[src/rtl/ex_hazard_ctrl.sv]
// Execute-stage hazard controller: operand forwarding, load-use stall, branch flush
// and the freeze of the back end while a multi-cycle ALU op occupies EX.
module ex_hazard_ctrl #(
    parameter int MC_LATENCY = 32
) (
    input  logic       clk,
    input  logic       rst,
    input  logic       id_valid,
    input  logic [4:0] id_rs1,
    input  logic [4:0] id_rs2,
    input  logic       id_rs1Used,
    input  logic       id_rs2Used,
    input  logic [4:0] id_rd,
    input  logic       id_regWrite,
    input  logic       id_memRead,
    input  logic       id_multiCycle,
    input  logic       pcSel,
    output logic [1:0] forwardA,
    output logic [1:0] forwardB,
    output logic       stall_if,
    output logic       stall_id,
    output logic       flush_ifid,
    output logic       flush_idex,
    output logic       pipe_hold,
    output logic       ex_busy
);

    typedef struct packed {
        logic       valid;
        logic [4:0] rs1;
        logic [4:0] rs2;
        logic       rs1Used;
        logic       rs2Used;
        logic [4:0] rd;
        logic       regWrite;
        logic       memRead;
        logic       mc;
    } entry_t;

    typedef enum logic {IDLE, BUSY} state_t;

    localparam logic [5:0] CNT_INIT = 6'(MC_LATENCY - 2);

    state_t     state, state_next;
    logic [5:0] cnt, cnt_next;
    entry_t     ex_e, mem_e, wb_e, id_e;
    logic       load_use;
    logic       fa0, fa1, fb0, fb1;
    logic       unused_fields;

    // A producer feeds the consumer in EX when it writes a nonzero register the consumer reads.
    function automatic logic fwd_hit(input entry_t prod, input logic cons_valid,
                                     input logic src_used, input logic [4:0] src);
        return cons_valid & src_used & prod.valid & prod.regWrite &
               (prod.rd != 5'd0) & (prod.rd == src);
    endfunction

    assign fa0 = fwd_hit(mem_e, ex_e.valid, ex_e.rs1Used, ex_e.rs1);
    assign fa1 = fwd_hit(wb_e,  ex_e.valid, ex_e.rs1Used, ex_e.rs1);
    assign fb0 = fwd_hit(mem_e, ex_e.valid, ex_e.rs2Used, ex_e.rs2);
    assign fb1 = fwd_hit(wb_e,  ex_e.valid, ex_e.rs2Used, ex_e.rs2);

    assign forwardA = {fa1 & ~fa0, fa0};
    assign forwardB = {fb1 & ~fb0, fb0};

    assign load_use = id_valid & ex_e.valid & ex_e.memRead & (ex_e.rd != 5'd0) &
                      ((id_rs1Used & (id_rs1 == ex_e.rd)) | (id_rs2Used & (id_rs2 == ex_e.rd)));

    always_comb begin
        id_e.valid    = id_valid & ~flush_idex;
        id_e.rs1      = id_rs1;
        id_e.rs2      = id_rs2;
        id_e.rs1Used  = id_rs1Used;
        id_e.rs2Used  = id_rs2Used;
        id_e.rd       = id_rd;
        id_e.regWrite = id_regWrite;
        id_e.memRead  = id_memRead;
        id_e.mc       = id_multiCycle;
    end

    // A multi-cycle op entering EX wins over a branch and a load-use stall; the branch
    // flush is masked during reset so every output reads zero while rst is high.
    always_comb begin
        state_next = state;
        cnt_next   = cnt;
        stall_if   = 1'b0;
        stall_id   = 1'b0;
        flush_ifid = 1'b0;
        flush_idex = 1'b0;
        pipe_hold  = 1'b0;
        ex_busy    = 1'b0;
        case (state)
            IDLE: begin
                if (ex_e.valid && ex_e.mc) begin
                    pipe_hold  = 1'b1;
                    stall_if   = 1'b1;
                    stall_id   = 1'b1;
                    ex_busy    = 1'b1;
                    state_next = BUSY;
                    cnt_next   = CNT_INIT;
                end else if (pcSel && !rst) begin
                    flush_ifid = 1'b1;
                    flush_idex = 1'b1;
                end else if (load_use) begin
                    stall_if   = 1'b1;
                    stall_id   = 1'b1;
                    flush_idex = 1'b1;
                end
            end
            BUSY: begin
                ex_busy = 1'b1;
                if (cnt != 6'd0) begin
                    pipe_hold = 1'b1;
                    stall_if  = 1'b1;
                    stall_id  = 1'b1;
                    cnt_next  = cnt - 6'd1;
                end else begin
                    state_next = IDLE;
                end
            end
            default: state_next = IDLE;
        endcase
    end

    always_ff @(posedge clk or posedge rst) begin
        if (rst) begin
            state <= IDLE;
            cnt   <= 6'd0;
        end else begin
            state <= state_next;
            cnt   <= cnt_next;
        end
    end

    always_ff @(posedge clk or posedge rst) begin
        if (rst) begin
            ex_e  <= '0;
            mem_e <= '0;
            wb_e  <= '0;
        end else if (!pipe_hold) begin
            wb_e  <= mem_e;
            mem_e <= ex_e;
            ex_e  <= id_e;
        end
    end

    assign unused_fields = ^{ex_e.regWrite,
                             mem_e.rs1, mem_e.rs2, mem_e.rs1Used, mem_e.rs2Used, mem_e.memRead, mem_e.mc,
                             wb_e.rs1, wb_e.rs2, wb_e.rs1Used, wb_e.rs2Used, wb_e.memRead, wb_e.mc};

endmodule

[config.mk]
export PLATFORM = asap7
export DESIGN_NAME = ex_hazard_ctrl
export DESIGN_NICKNAME = d
export VERILOG_FILES = /design/src/rtl/ex_hazard_ctrl.sv
export SDC_FILE = /design/constraint.sdc
export NUM_CORES = 1
export LEC_CHECK = 0
export BUFFER_PORTS_ARGS = -buffer_cell BUFx2_ASAP7_75t_R
export CAP_MARGIN = 20
export CORE_AREA = 1 1 9.9 10.1
export CORNER = WC
export CTS_CLUSTER_SIZE = 20
export DETAILED_ROUTE_END_ITERATION = 7
export DIE_AREA = 0 0 10.9 11.1
export PLACE_DENSITY_LB_ADDON = 0.1
export SLEW_MARGIN = 0
export SYNTH_ARGS = -nofsm -noshare
export SYNTH_HDL_FRONTEND = slang
export SYNTH_SLANG_ARGS = --single-unit
[constraint.sdc]
# times in ps, capacitances in fF
create_clock -name clk -period 770 [get_ports clk]
set_clock_uncertainty 15 [all_clocks]
set_input_delay 38.5 -clock clk [delete_from_list [all_inputs] [get_ports clk]]
set_output_delay 38.5 -clock clk [all_outputs]
set_load 5 [all_outputs]
==> Word level (Yosys, flattened, before mapping) <==
Index checks and enable logic that the tools add are counted.
{ "classes": {"eq_ne": 8, "add_sub_neg": 1, "n_mux": 17, "n_bitwise": 32, "n_reduce_logical": 8} }
{ "ops": {"columns": ["cell", "n"], "rows": [
  ["5-bit equality test", 6],
  ["1-bit AND", 27],
  ["5-bit nonzero test", 3],
  ["6-bit two-way mux", 2],
  ["6-bit one-hot mux with 2 select lines", 1],
  ["1-bit two-way mux", 11],
  ["1-bit one-hot mux with 2 select lines", 3],
  ["6-bit nonzero test", 1],
  ["6-bit by 1-bit subtractor with 6-bit output (second input constant)", 1],
  ["1-bit NOT", 4],
  ["1-bit logical AND", 2],
  ["2-bit by 1-bit != test with 1-bit output (second input constant)", 1],
  ["2-bit != test (second input constant)", 1],
  ["2-bit AND reduction", 1],
  ["1-bit zero test", 1],
  ["1-bit OR", 1]
]} }
{ "totals": {"output_inout_bits": 10, "inputBits": 24, "elab_cells": 83, "ff_bits": 42} }

==> Logic depth before layout (Yosys ltp) <==
Gate-level depths: netlist (run 1).
{ "logic_depth": {"word_depth": 10, "mapped_depth": 7, "ltp_nobuf": 5} }

==> Worst setup path before layout (run 1) <==
Ideal clock, no wire load.
{ "synth_path": {"kind": "in2out", "startpoint": "input rst", "endpoint": "output stall_if", "path_buffers": 1, "path_stages": 5, "arrival_ps": 452.0, "slack_ps": 264.5, "required_time_ps": 716.5, "cell_sequence": "INVx1 > AND2x2 > NOR2x1 > AO21x1 > BUFx2"} }
{ "synth_between": {"elab_chain_cells": 5} }
{ "synth_lines": {"columns": ["element", "line", "rtl"], "rows": [
  ["from (decl)", "7", "input logic rst,"],
  ["1-bit zero test (no line)", null, null],
  ["1-bit logical AND", "101", "end else if (pcSel && !rst) begin"],
  ["1-bit two-way mux (2 in series)", null, null],
  ["1-bit one-hot mux with 2 select lines", null, null],
  ["to (decl)", "20", "output logic stall_if,"]
]} }
Every way passes these cells.

==> Final worst setup path (run 1) <==
{ "layout_path": {"startpoint": "register ex_e[20] (netlist name)", "endpoint": "output stall_if"} }
{ "layout_between": {"elab_chain_cells": 8, "word_cells_on_any_way": 9, "cone_classes": "mux (4); bitwise (4); reduce/logical (1)"} }
{ "layout_lines": {"columns": ["element", "line", "rtl"], "rows": [
  ["from (decl)", "46", "entry_t ex_e, mem_e, wb_e, id_e;"],
  ["from (signal assigned)", "143", "ex_e <= id_e;"],
  ["1-bit AND (4 in series)", "66", "assign load_use = id_valid & ex_e.valid & ex_e.memRead & (ex_e.rd != 5'd0) &"],
  ["1-bit two-way mux", "104", "end else if (load_use) begin"],
  ["1-bit two-way mux", "101", null],
  ["1-bit two-way mux (*)", "94", "if (ex_e.valid && ex_e.mc) begin"],
  ["1-bit one-hot mux with 2 select lines (*)", "92", "case (state)"]
]} }
Every way passes the cells marked *; elsewhere a longest branch is shown, timed or not.

==> results of run 1 <==
[flip-flops by register name (all words and copies together) (netlist names)]
signal and count:
state 1, cnt 6, wb_e 7, ex_e 21, mem_e 7
[synthesized netlist by cell type, types with 2 or more instances]
master	count
DFFASRHQNx1	42
NOR2x1	25
AO21x1	24
XOR2x2	20
AND2x2	17
AOI21x1	15
INVx1	12
OA21x2	10
XNOR2x2	10
AND4x1	8
BUFx3	5
OR4x1	5
BUFx2	4
AND5x1	3
BUFx4f	3
AND3x1	2
NAND2x1	2
OR3x1	2
OR5x1	2
[power breakdown]
part / total (W) / switching, W / internal [W]
registers: 0.000125 / 0.0000362 / 0.0000882
logic: 0.000135 / 0.0000508 / 0.0000840
clock network: 0.0000300 / 0.0000161 / 0.0000139
[layout by cell type (no fill, tap or decap)]
cell and n:
AND2x2 17, AND3x1 2, AND4x1 8, AND5x1 3, AND5x2 1, AO21x1 24
AO31x2 1, AO32x1 1, AOI211x1 1, AOI21x1 15, BUFx10 1, BUFx2 84
BUFx5 1, BUFx8 1, DFFASRHQNx1 42, INVx1 11, INVx2 2, NAND2x1 2
NOR2x1 25, OA21x2 10, OAI21x1 1, OAI22x1 1, OR3x1 2, OR4x1 5
OR5x1 2, TIEHIx1 42, XNOR2x2 10, XOR2x2 20
[layer usage]
metal	part of all wire, %	GRT usage [%]	routed length, um
M6	0	0	0
M7	0	0	0
M3	48	13.9	319
M5	3.0	1.84	20
M2	42	16.0	278
M4	6.1	2.30	40
[metrics by stage]
stage	utilization (%)	cell area (um^2)
2_1_floorplan	-	36.4
3_3_place_gp	50.4	39.7
3_5_place_dp	50.4	39.7
4_1_cts	55.4	43.7
5_1_grt	55.5	43.8
6_report	55.5	43.8
[critical path, cell delays in order, from the launching register on]
cell,delay (ps)
DFFASRHQNx1,138
OA21x2,65
AO31x2,102
INVx2,109
AO21x1,59
BUFx2,46
[worst max-delay path by stage]
stage	end	depth (start not counted)
floorplan	stall_if	5
global placement	stall_id	5
detailed placement	stall_id	5
CTS	stall_id	5
global route	stall_id	5
finish	stall_if	5
[logic make-up (layout without fill, tap and decap cells)]
kind of cell | count (synthesis) | in the layout | share of synthesized area, %
xor gates and xnor gates | 30 | 30 | 13.9
AOI/OAI and AO/OA | 54 | 54 | 16.3
and+or+nand+nor | 67 | 67 | 18.5
buffers and inverters | 26 | 100 | 5.22
DFF | 42 | 42 | 46.0
other | 1 | 42 | 0.126
[cell type report]
cell class                 instances  area (um^2)
fill                             432         35.1
multi-input combinational        151         16.9
sequential                        42         15.9
timing repair buffer              79         5.80
tap                               66         1.92
tie                               42         1.84
clock buffer                       8        0.816
inverter                          13        0.598
==> impl_metrics.env, run 1 <==
export IMPL_status="finished clean"
export IMPL_gp_congestion=0.539
export IMPL_crit_arrival_ps=604
export IMPL_io_buffer_count=33
export IMPL_cts_num_sinks=42
export IMPL_hold_critical_path_endpoint="ex_e[20]$_DFFE_PP0N_"
export IMPL_area_inside_the_core_boundary_um2=78.9
export IMPL_worst_case_reg_to_reg_path_depth=6
export IMPL_final_max_slew_viol_count=0
export IMPL_cp_max_fo=25
export IMPL_cts_tree="done"
export IMPL_unrepaired_setup_endpoints_after_global_routing="no"
export IMPL_drt_vias_per_instance=5.91
export IMPL_ctsRootBufferMaster="BUFx2"
export IMPL_grt_use_total_pct=6.99
export IMPL_netlist_area_um2=34.6
export IMPL_power_per_cell_area_nw_per_um2=6620
export IMPL_ys_async_sr_fraction_pct=100
export IMPL_worst_r2r_endpoint="cnt[3]$_DFFE_PP0P_"
export IMPL_finalSetupViolations=0
export IMPL_max_slew_margin_rel_pct=45.8
export IMPL_regToRegSetupSlack_ps=212
export IMPL_detailedRoute_firstPassIterationCount=3
export IMPL_yosysSeqAreaShare_pct=46.0
export IMPL_die_y_um=11.1
export IMPL_required_ps=717
export IMPL_initial_standard_cell_utilization_of_the_core_pct=43.9
export IMPL_cp_class="reg2out"
export IMPL_floorplan_die_area_um2=121
export IMPL_hpwl_um=470
export IMPL_boundaryPins=34
export IMPL_setup_tns_ps=0
export IMPL_synthesis_instances=220
export IMPL_placed_cells_incl_taps=349
export IMPL_critPathLaunchType="flop"
export IMPL_vias=2368
export IMPL_hold_path_startpoint="id_valid"
export IMPL_fin_ws_ps=113
export IMPL_setup_worst_path_end_class="primary output"
export IMPL_final_critical_path_share_of_the_clock_period_pct=85.3
export IMPL_cts_inserted_buffers=5
export IMPL_htreeDepth=2
export IMPL_cts_hold_fix_buffers=43
export IMPL_vdd_ir_drop_max_v=0.00130
export IMPL_post_cts_resize_count=0
export IMPL_synthTopCellsByArea="DFFASRHQNx1 46%, XOR2x2 9.3%, NOR2x1 6.3%"
export IMPL_clk_pin_slew_worst_paths_ps=56
export IMPL_grt_pass1_wl_um=1100
export IMPL_avgRoutedWirePerCell_um=1.64
export IMPL_dp_slack_ps=211
export IMPL_later_pin_clock_latency_in_the_skew_report_ps=81
export IMPL_postSynthRegisterBits=42
export IMPL_power_leakage_nw=409
export IMPL_report_power_total_w=0.000290
export IMPL_hold_path_depth=5
export IMPL_hold_path_class="in2reg"
export IMPL_wirelength_um=658
export IMPL_cap_viol_max_count=0
export IMPL_ys_warnings_count=1
export IMPL_first_element_of_the_critical_path="ex_e[20]$_DFFE_PP0N_"
export IMPL_stdcell_count=401
export IMPL_drive_above_1_share_pct=44.2
export IMPL_timing_final_hold_violations=0
export IMPL_number_of_global_route_vias_before_repair=2296
export IMPL_postCtsSetupBuffers=0
export IMPL_timing_worst_slew_pin_value_ps=174
export IMPL_synth_top_area_share_pct=46.0
export IMPL_detailedRoute_firstIterationViolations=70
export IMPL_count_of_inserted_antenna_diode_cells=0
export IMPL_reg2reg_from="ex_e[20]$_DFFE_PP0N_"
export IMPL_clock_tree_buffer_depth=2
export IMPL_drc=0
export IMPL_fmaxAchievable_mhz=1520
export IMPL_placementRows=33
export IMPL_die_w_um=10.9
export IMPL_distinct_cell_type_count_of_the_synthesized_netlist=28
export IMPL_dominantRegCellSynth="DFFASRHQNx1"
export IMPL_per_instance_average_area_after_synthesis_um2=0.157
export IMPL_drt_antenna_violating_nets=0
export IMPL_number_of_nets_in_the_layout=358
export IMPL_syn_to_final_growth_pct=26.3
export IMPL_netlist_top_cell_by_area="DFFASRHQNx1"
export IMPL_final_hold_worst_slack_ps=11.0
export IMPL_layout_min_cycle_time_ps=657
export IMPL_maximum_number_of_pins_on_one_net_before_global_route_repair=37
export IMPL_grt_remaining_overflow=0
No activity file was read; power rests on OpenSTA's default activity.
==> inputs of run 2 (changes only) <==
- REMOVE_ABC_BUFFERS: not set -> 1
==> impl_metrics.env, run 2 (synthesis results as in run 1) <==
export IMPL_cp_max_fo=22
export IMPL_status="finished clean"
export IMPL_postCtsSetupBuffers=0
export IMPL_grt_remaining_overflow=0
export IMPL_reg2reg_from="state$_DFF_PP0_"
export IMPL_hold_path_class="in2reg"
export IMPL_final_max_slew_viol_count=0
export IMPL_largest_register_ff_count=21
export IMPL_cp_cell_sequence="OA21x2 -> AO31x2 -> INVx2 -> AO21x1 -> BUFx2"
export IMPL_power_per_cell_area_nw_per_um2=6630
export IMPL_register_area_um2=15.9
export IMPL_hpwl_um=473
export IMPL_timing_critical_path_slowest_cell_delay_ps=142
export IMPL_grt_pass1_wl_um=1080
export IMPL_power_leakage_nw=408
export IMPL_drt_vias_per_instance=5.91
export IMPL_setup_worst_path_end_class="primary output"
export IMPL_area_inside_the_core_boundary_um2=78.9
export IMPL_setup_tns_ps=0
export IMPL_layout_min_cycle_time_ps=630
export IMPL_gp_congestion=0.544
export IMPL_worst_case_reg_to_reg_path_depth=6
export IMPL_unrepaired_setup_endpoints_after_global_routing="no"
export IMPL_syn_to_final_growth_pct=26.3
export IMPL_timing_worst_slew_pin_value_ps=192
export IMPL_m3_length_um=332
export IMPL_crit_slowest_cell="DFFASRHQNx1"
export IMPL_cts_num_sinks=42
export IMPL_registers_top_by_ff_count="ex_e"
export IMPL_drive_above_1_share_pct=44.2
export IMPL_layout_common_cells="84 x BUFx2, 42 x DFFASRHQNx1, 42 x TIEHIx1, 25 x NOR2x1, 24 x AO21x1"
export IMPL_max_slew_margin_rel_pct=40.1
export IMPL_regToRegSetupSlack_ps=221
export IMPL_post_cts_resize_count=0
export IMPL_path_buf_inv=2
export IMPL_hold_critical_path_endpoint="ex_e[3]$_DFFE_PP0N_"
export IMPL_io_buffer_count=33
export IMPL_nFillCells=432
export IMPL_boundaryPins=34
export IMPL_detailedRoute_firstIterationViolations=55
export IMPL_drt_antenna_violating_nets=0
export IMPL_placementRows=33
export IMPL_grt_use_total_pct=6.98
export IMPL_wirelength_um=666
export IMPL_hold_path_startpoint="id_rd[0]"
export IMPL_largestRegisters="ex_e: 21 flops, mem_e: 7 flops, wb_e: 7 flops"
export IMPL_vias=2368
export IMPL_cts_hold_fix_buffers=44
export IMPL_vdd_ir_drop_max_v=0.00154
export IMPL_critPathLaunchType="flop"
export IMPL_layout_cells_most_common="BUFx2"
export IMPL_clk_pin_slew_worst_paths_ps=59
export IMPL_number_of_global_route_vias_before_repair=2218
export IMPL_route_m4_wl_um=39
export IMPL_required_ps=717
export IMPL_cts_inserted_buffers=5
export IMPL_initial_standard_cell_utilization_of_the_core_pct=43.9
export IMPL_avgRoutedWirePerCell_um=1.66
export IMPL_die_w_um=10.9
export IMPL_use_m2_pct=16.8
export IMPL_timing_final_hold_violations=0
export IMPL_floorplan_die_area_um2=121
export IMPL_critical_path_top_delay_family="compound AO/OA/AOI/OAI gates"
export IMPL_grt_util_m4_pct=1.97
export IMPL_global_route_peak_usage_layer="M2"
export IMPL_cts_tree="done"
export IMPL_number_of_nets_in_the_layout=358
export IMPL_later_pin_clock_latency_in_the_skew_report_ps=80
export IMPL_crit_arrival_ps=577
export IMPL_cap_viol_max_count=0
export IMPL_hold_path_depth=4
export IMPL_multiInputGateArea_um2=16.9
export IMPL_worst_r2r_endpoint="ex_e[20]$_DFFE_PP0N_"
export IMPL_maximum_number_of_pins_on_one_net_before_global_route_repair=42
export IMPL_htreeDepth=2
export IMPL_count_of_inserted_antenna_diode_cells=0
export IMPL_m3_usage_pct=13.6
export IMPL_fin_ws_ps=140
export IMPL_clock_tree_buffer_depth=2
export IMPL_finalSetupViolations=0
export IMPL_detail_route_wirelength_m2_um=281
export IMPL_ctsRootBufferMaster="BUFx2"
export IMPL_fmaxAchievable_mhz=1590
export IMPL_dp_slack_ps=238
export IMPL_drc=0
export IMPL_die_y_um=11.1
export IMPL_detailedRoute_firstPassIterationCount=2
export IMPL_final_critical_path_share_of_the_clock_period_pct=81.8
export IMPL_cp_class="reg2out"
==> run 2: cell types whose count changed in the layout (fill, tap and decap cells not counted) <==
cell / delta
BUFx3: +1
BUFx5: -1
==> run 2: worst reg2reg max path: stages (launching register included) <==
cell         delay, ps
DFFASRHQNx1        142
OA21x2              64
AO31x2              90
INVx2               97
OR3x1               65
BUFx2               32
OAI21x1             17
==> run 2: per-layer routing <==
metal | up-vias | part of all wire (%)
M1 | 925 | -
M2 | 1319 | 42
M3 | 105 | 50
M4 | 19 | 5.9
M5 | 0 | 1.8
M6 | 0 | 0
M7 | - | 0
==> run 2: worst max path at each step <==
stage	start	end	slack, ps	depth (start not counted)
2_1_floorplan	ex_e[20]$_DFFE_PP0N_	stall_id	116	4
3_3_place_gp	ex_e[20]$_DFFE_PP0N_	stall_if	246	5
3_5_place_dp	ex_e[20]$_DFFE_PP0N_	stall_if	238	5
4_1_cts	state$_DFF_PP0_	stall_if	136	5
5_1_grt	ex_e[20]$_DFFE_PP0N_	stall_if	110	5
6_report	state$_DFF_PP0_	stall_if	140	5
==> run 2: report_power, final <==
part | switching [W] | internal (W) | leakage [nW]
clock network | 0.0000159 | 0.0000139 | 13.2
registers | 0.0000359 | 0.0000882 | 104
logic | 0.0000515 | 0.0000840 | 290
==> run 2: stage by stage <==
step	hold WS (ps)	cell area, um^2	total power (W)	utilization, %	instances
after floorplan	34.1	35.2	0.000239	-	248
after global placement	59.5	39.7	0.000257	50.3	349
after detailed placement	60.2	39.7	0.000258	50.3	349
after CTS	9.67	43.7	0.000291	55.4	401
after global routing	7.31	43.7	0.000301	55.4	401
final	15.5	43.7	0.000290	55.4	401
==> run 2: area by class of cell <==
| class | count | share of cell area (%) |
|---|---|---|
| inverters | 13 | 1.37 |
| tie cells | 42 | 4.20 |
| clock buffers | 8 | 1.87 |
| flip-flops and latches | 42 | 36.4 |
| well taps | 66 | 4.40 |
| repair buffers | 79 | 13.2 |
| multi-input cells | 151 | 38.6 |
==> inputs of run 3 (changes only) <==
- ABC_AREA: not set -> 1
- CORE_AREA: 1 1 9.9 10.1 -> 1 1 10 10.2
- DIE_AREA: 0 0 10.9 11.1 -> 0 0 11 11.2
- clock period: 770 -> 545 ps (I/O delays scaled with it)
==> impl_metrics.env, run 3 <==
export IMPL_status="finished clean"
export IMPL_crit_arrival_ps=486
export IMPL_synth_top_area_share_pct=44.8
export IMPL_final_hold_worst_slack_ps=3.91
export IMPL_hold_path_startpoint="id_rd[0]"
export IMPL_fmaxAchievable_mhz=1890
export IMPL_die_w_um=11
export IMPL_registers_top_by_ff_count="ex_e"
export IMPL_later_pin_clock_latency_in_the_skew_report_ps=81
export IMPL_ctsRootBufferMaster="BUFx2"
export IMPL_io_buffer_count=33
export IMPL_cp_cell_sequence="AND2x2 -> AND3x4 -> NAND2x2 -> OAI21x1 -> BUFx5 -> CKINVDCx8 -> BUFx2"
export IMPL_critPathLaunchType="flop"
export IMPL_synthTopCellsByArea="DFFASRHQNx1 45%, NOR2x1 11%, XOR2x2 9.9%"
export IMPL_detailedRoute_firstIterationViolations=36
export IMPL_layout_common_cells="87 x BUFx2, 43 x NOR2x1, 42 x DFFASRHQNx1, 42 x TIEHIx1"
export IMPL_drc=0
export IMPL_avgRoutedWirePerCell_um=1.50
export IMPL_grt_use_total_pct=6.63
export IMPL_clock_tree_buffer_depth=2
export IMPL_required_ps=503
export IMPL_placementRows=33
export IMPL_largest_register_ff_count=21
export IMPL_reg2reg_from="state$_DFF_PP0_"
export IMPL_worst_r2r_endpoint="ex_e[20]$_DFFE_PP0N_"
export IMPL_cp_max_fo=21
export IMPL_htreeDepth=2
export IMPL_grt_pass1_wl_um=1050
export IMPL_postCtsSetupBuffers=0
export IMPL_ys_async_sr_fraction_pct=100
export IMPL_placed_cells_incl_taps=364
export IMPL_cp_class="reg2out"
export IMPL_setup_worst_path_end_class="primary output"
export IMPL_postSynthRegisterBits=42
export IMPL_cap_viol_max_count=0
export IMPL_layout_min_cycle_time_ps=528
export IMPL_wirelength_um=633
export IMPL_grt_remaining_overflow=0
export IMPL_hold_critical_path_endpoint="ex_e[3]$_DFFE_PP0N_"
export IMPL_final_max_slew_viol_count=0
export IMPL_layout_cells_most_common="BUFx2"
export IMPL_cts_inserted_buffers=5
export IMPL_hpwl_um=450
export IMPL_initial_standard_cell_utilization_of_the_core_pct=44.5
export IMPL_gp_congestion=0.545
export IMPL_ys_warnings_count=1
export IMPL_cts_tree="done"
export IMPL_worst_case_reg_to_reg_path_depth=7
export IMPL_cts_num_sinks=42
export IMPL_final_critical_path_share_of_the_clock_period_pct=96.9
export IMPL_regToRegSetupSlack_ps=80
export IMPL_max_slew_margin_rel_pct=37.0
export IMPL_die_y_um=11.2
export IMPL_timing_critical_path_slowest_cell_delay_ps=114
export IMPL_power_leakage_nw=413
export IMPL_number_of_global_route_vias_before_repair=2289
export IMPL_boundaryPins=34
export IMPL_hold_path_class="in2reg"
export IMPL_finalSetupViolations=0
export IMPL_timing_final_hold_violations=0
export IMPL_netlist_area_um2=35.5
export IMPL_power_per_cell_area_nw_per_um2=8940
export IMPL_maximum_number_of_pins_on_one_net_before_global_route_repair=43
export IMPL_finished_core_util_pct=56.7
export IMPL_number_of_nets_in_the_layout=378
export IMPL_timing_worst_slew_pin_value_ps=202
export IMPL_per_instance_average_area_after_synthesis_um2=0.153
export IMPL_area_inside_the_core_boundary_um2=79.9
export IMPL_dominantRegCellSynth="DFFASRHQNx1"
export IMPL_vias=2384
export IMPL_clk_pin_slew_worst_paths_ps=58
export IMPL_crit_slowest_cell="DFFASRHQNx1"
export IMPL_drive_above_1_share_pct=42.3
export IMPL_yosysSeqAreaShare_pct=44.8
export IMPL_distinct_cell_type_count_of_the_synthesized_netlist=30
export IMPL_syn_to_final_growth_pct=27.5
export IMPL_floorplan_die_area_um2=123
export IMPL_hold_path_depth=4
export IMPL_detailedRoute_firstPassIterationCount=2
export IMPL_drt_vias_per_instance=5.66
export IMPL_stdcell_count=421
export IMPL_synth_top_cells_by_count="43 x NOR2x1, 42 x DFFASRHQNx1, 22 x AO21x1, 22 x XOR2x2, 16 x AO21x2"
export IMPL_drt_antenna_violating_nets=0
export IMPL_vdd_ir_drop_max_v=0.00176
export IMPL_synthesis_instances=232
export IMPL_report_power_total_w=0.000405
export IMPL_netlist_top_cell_by_area="DFFASRHQNx1"
export IMPL_count_of_inserted_antenna_diode_cells=0
export IMPL_yosys_cell_count_top_type="NOR2x1"
export IMPL_largestRegisters="ex_e: 21 flops, mem_e: 7 flops, wb_e: 7 flops"
run 3: final cells by class:
type	instances	area, um^2
timing repair buffer	85	6.27
sequential	42	15.9
inverter	17	1.05
clock buffer	7	0.773
clock inverter	1	0.0729
tie	42	1.84
multi-input combinational	161	17.5
fill	423	34.6
tap	66	1.92
run 3: cell families after synthesis:
group	share of synthesized area, %
other	0.123
AO/OA/AOI/OAI	14.2
flip-flops	44.8
XOR/XNOR	13.5
AND/OR/NAND/NOR	21.5
buffers and inverters	5.95
run 3: how the worst max path moves through the flow:
stage | slack [ps] | cells past startpoint | startpoint | end
finish | 17 | 7 | cnt[1]$_DFFE_PP0P_ | pipe_hold
global route | -0.3 | 7 | cnt[1]$_DFFE_PP0P_ | pipe_hold
CTS | 9 | 7 | cnt[1]$_DFFE_PP0P_ | pipe_hold
detailed placement | 107 | 8 | cnt[1]$_DFFE_PP0P_ | cnt[3]$_DFFE_PP0P_
global placement | 112 | 8 | cnt[1]$_DFFE_PP0P_ | cnt[3]$_DFFE_PP0P_
floorplan | -235 | 7 | cnt[1]$_DFFE_PP0P_ | cnt[3]$_DFFE_PP0P_
run 3: worst max-delay path, delay by kind of cell, from the launching register on:
kind	cells	cell delay, ps
DFF	1	114
AOI/OAI and AO/OA	1	21
buffers and inverters	3	150
and+or+nand+nor	3	109
run 3: power breakdown:
group          leakage (nW)  switching [W]  internal [W]   total, W
registers              98.1      0.0000414      0.000118   0.000160
logic                   301      0.0000831      0.000118   0.000202
clock network          14.3      0.0000235     0.0000201  0.0000437
run 3: through the flow:
step	setup slack [ps]	cell area, um^2	setup TNS [ps]
floorplan	-235	36.0	-5730
global placement	112	40.7	0
detailed placement	107	40.7	0
CTS	9.13	44.9	0
global route	-0.296	45.3	-0.296
finish	17.0	45.3	0
run 3: layer usage:
metal | track usage, % | part of all wire [%] | vias to the layer above | wire, um
M1 | - | - | 950 | -
M2 | 14.6 | 43 | 1305 | 274
M3 | 13.5 | 46 | 110 | 293
M4 | 2.34 | 7.1 | 19 | 45
M5 | 1.92 | 3.0 | 0 | 19
M6 | 0 | 0 | 0 | 0
M7 | 0 | 0 | - | 0
run 3: what timing repair did:
action	4_1_cts	5_1_grt
resized for setup	0	2
hold buffers	46	3
endpoints found under the hold margin	34	3
setup endpoints to repair	0	1
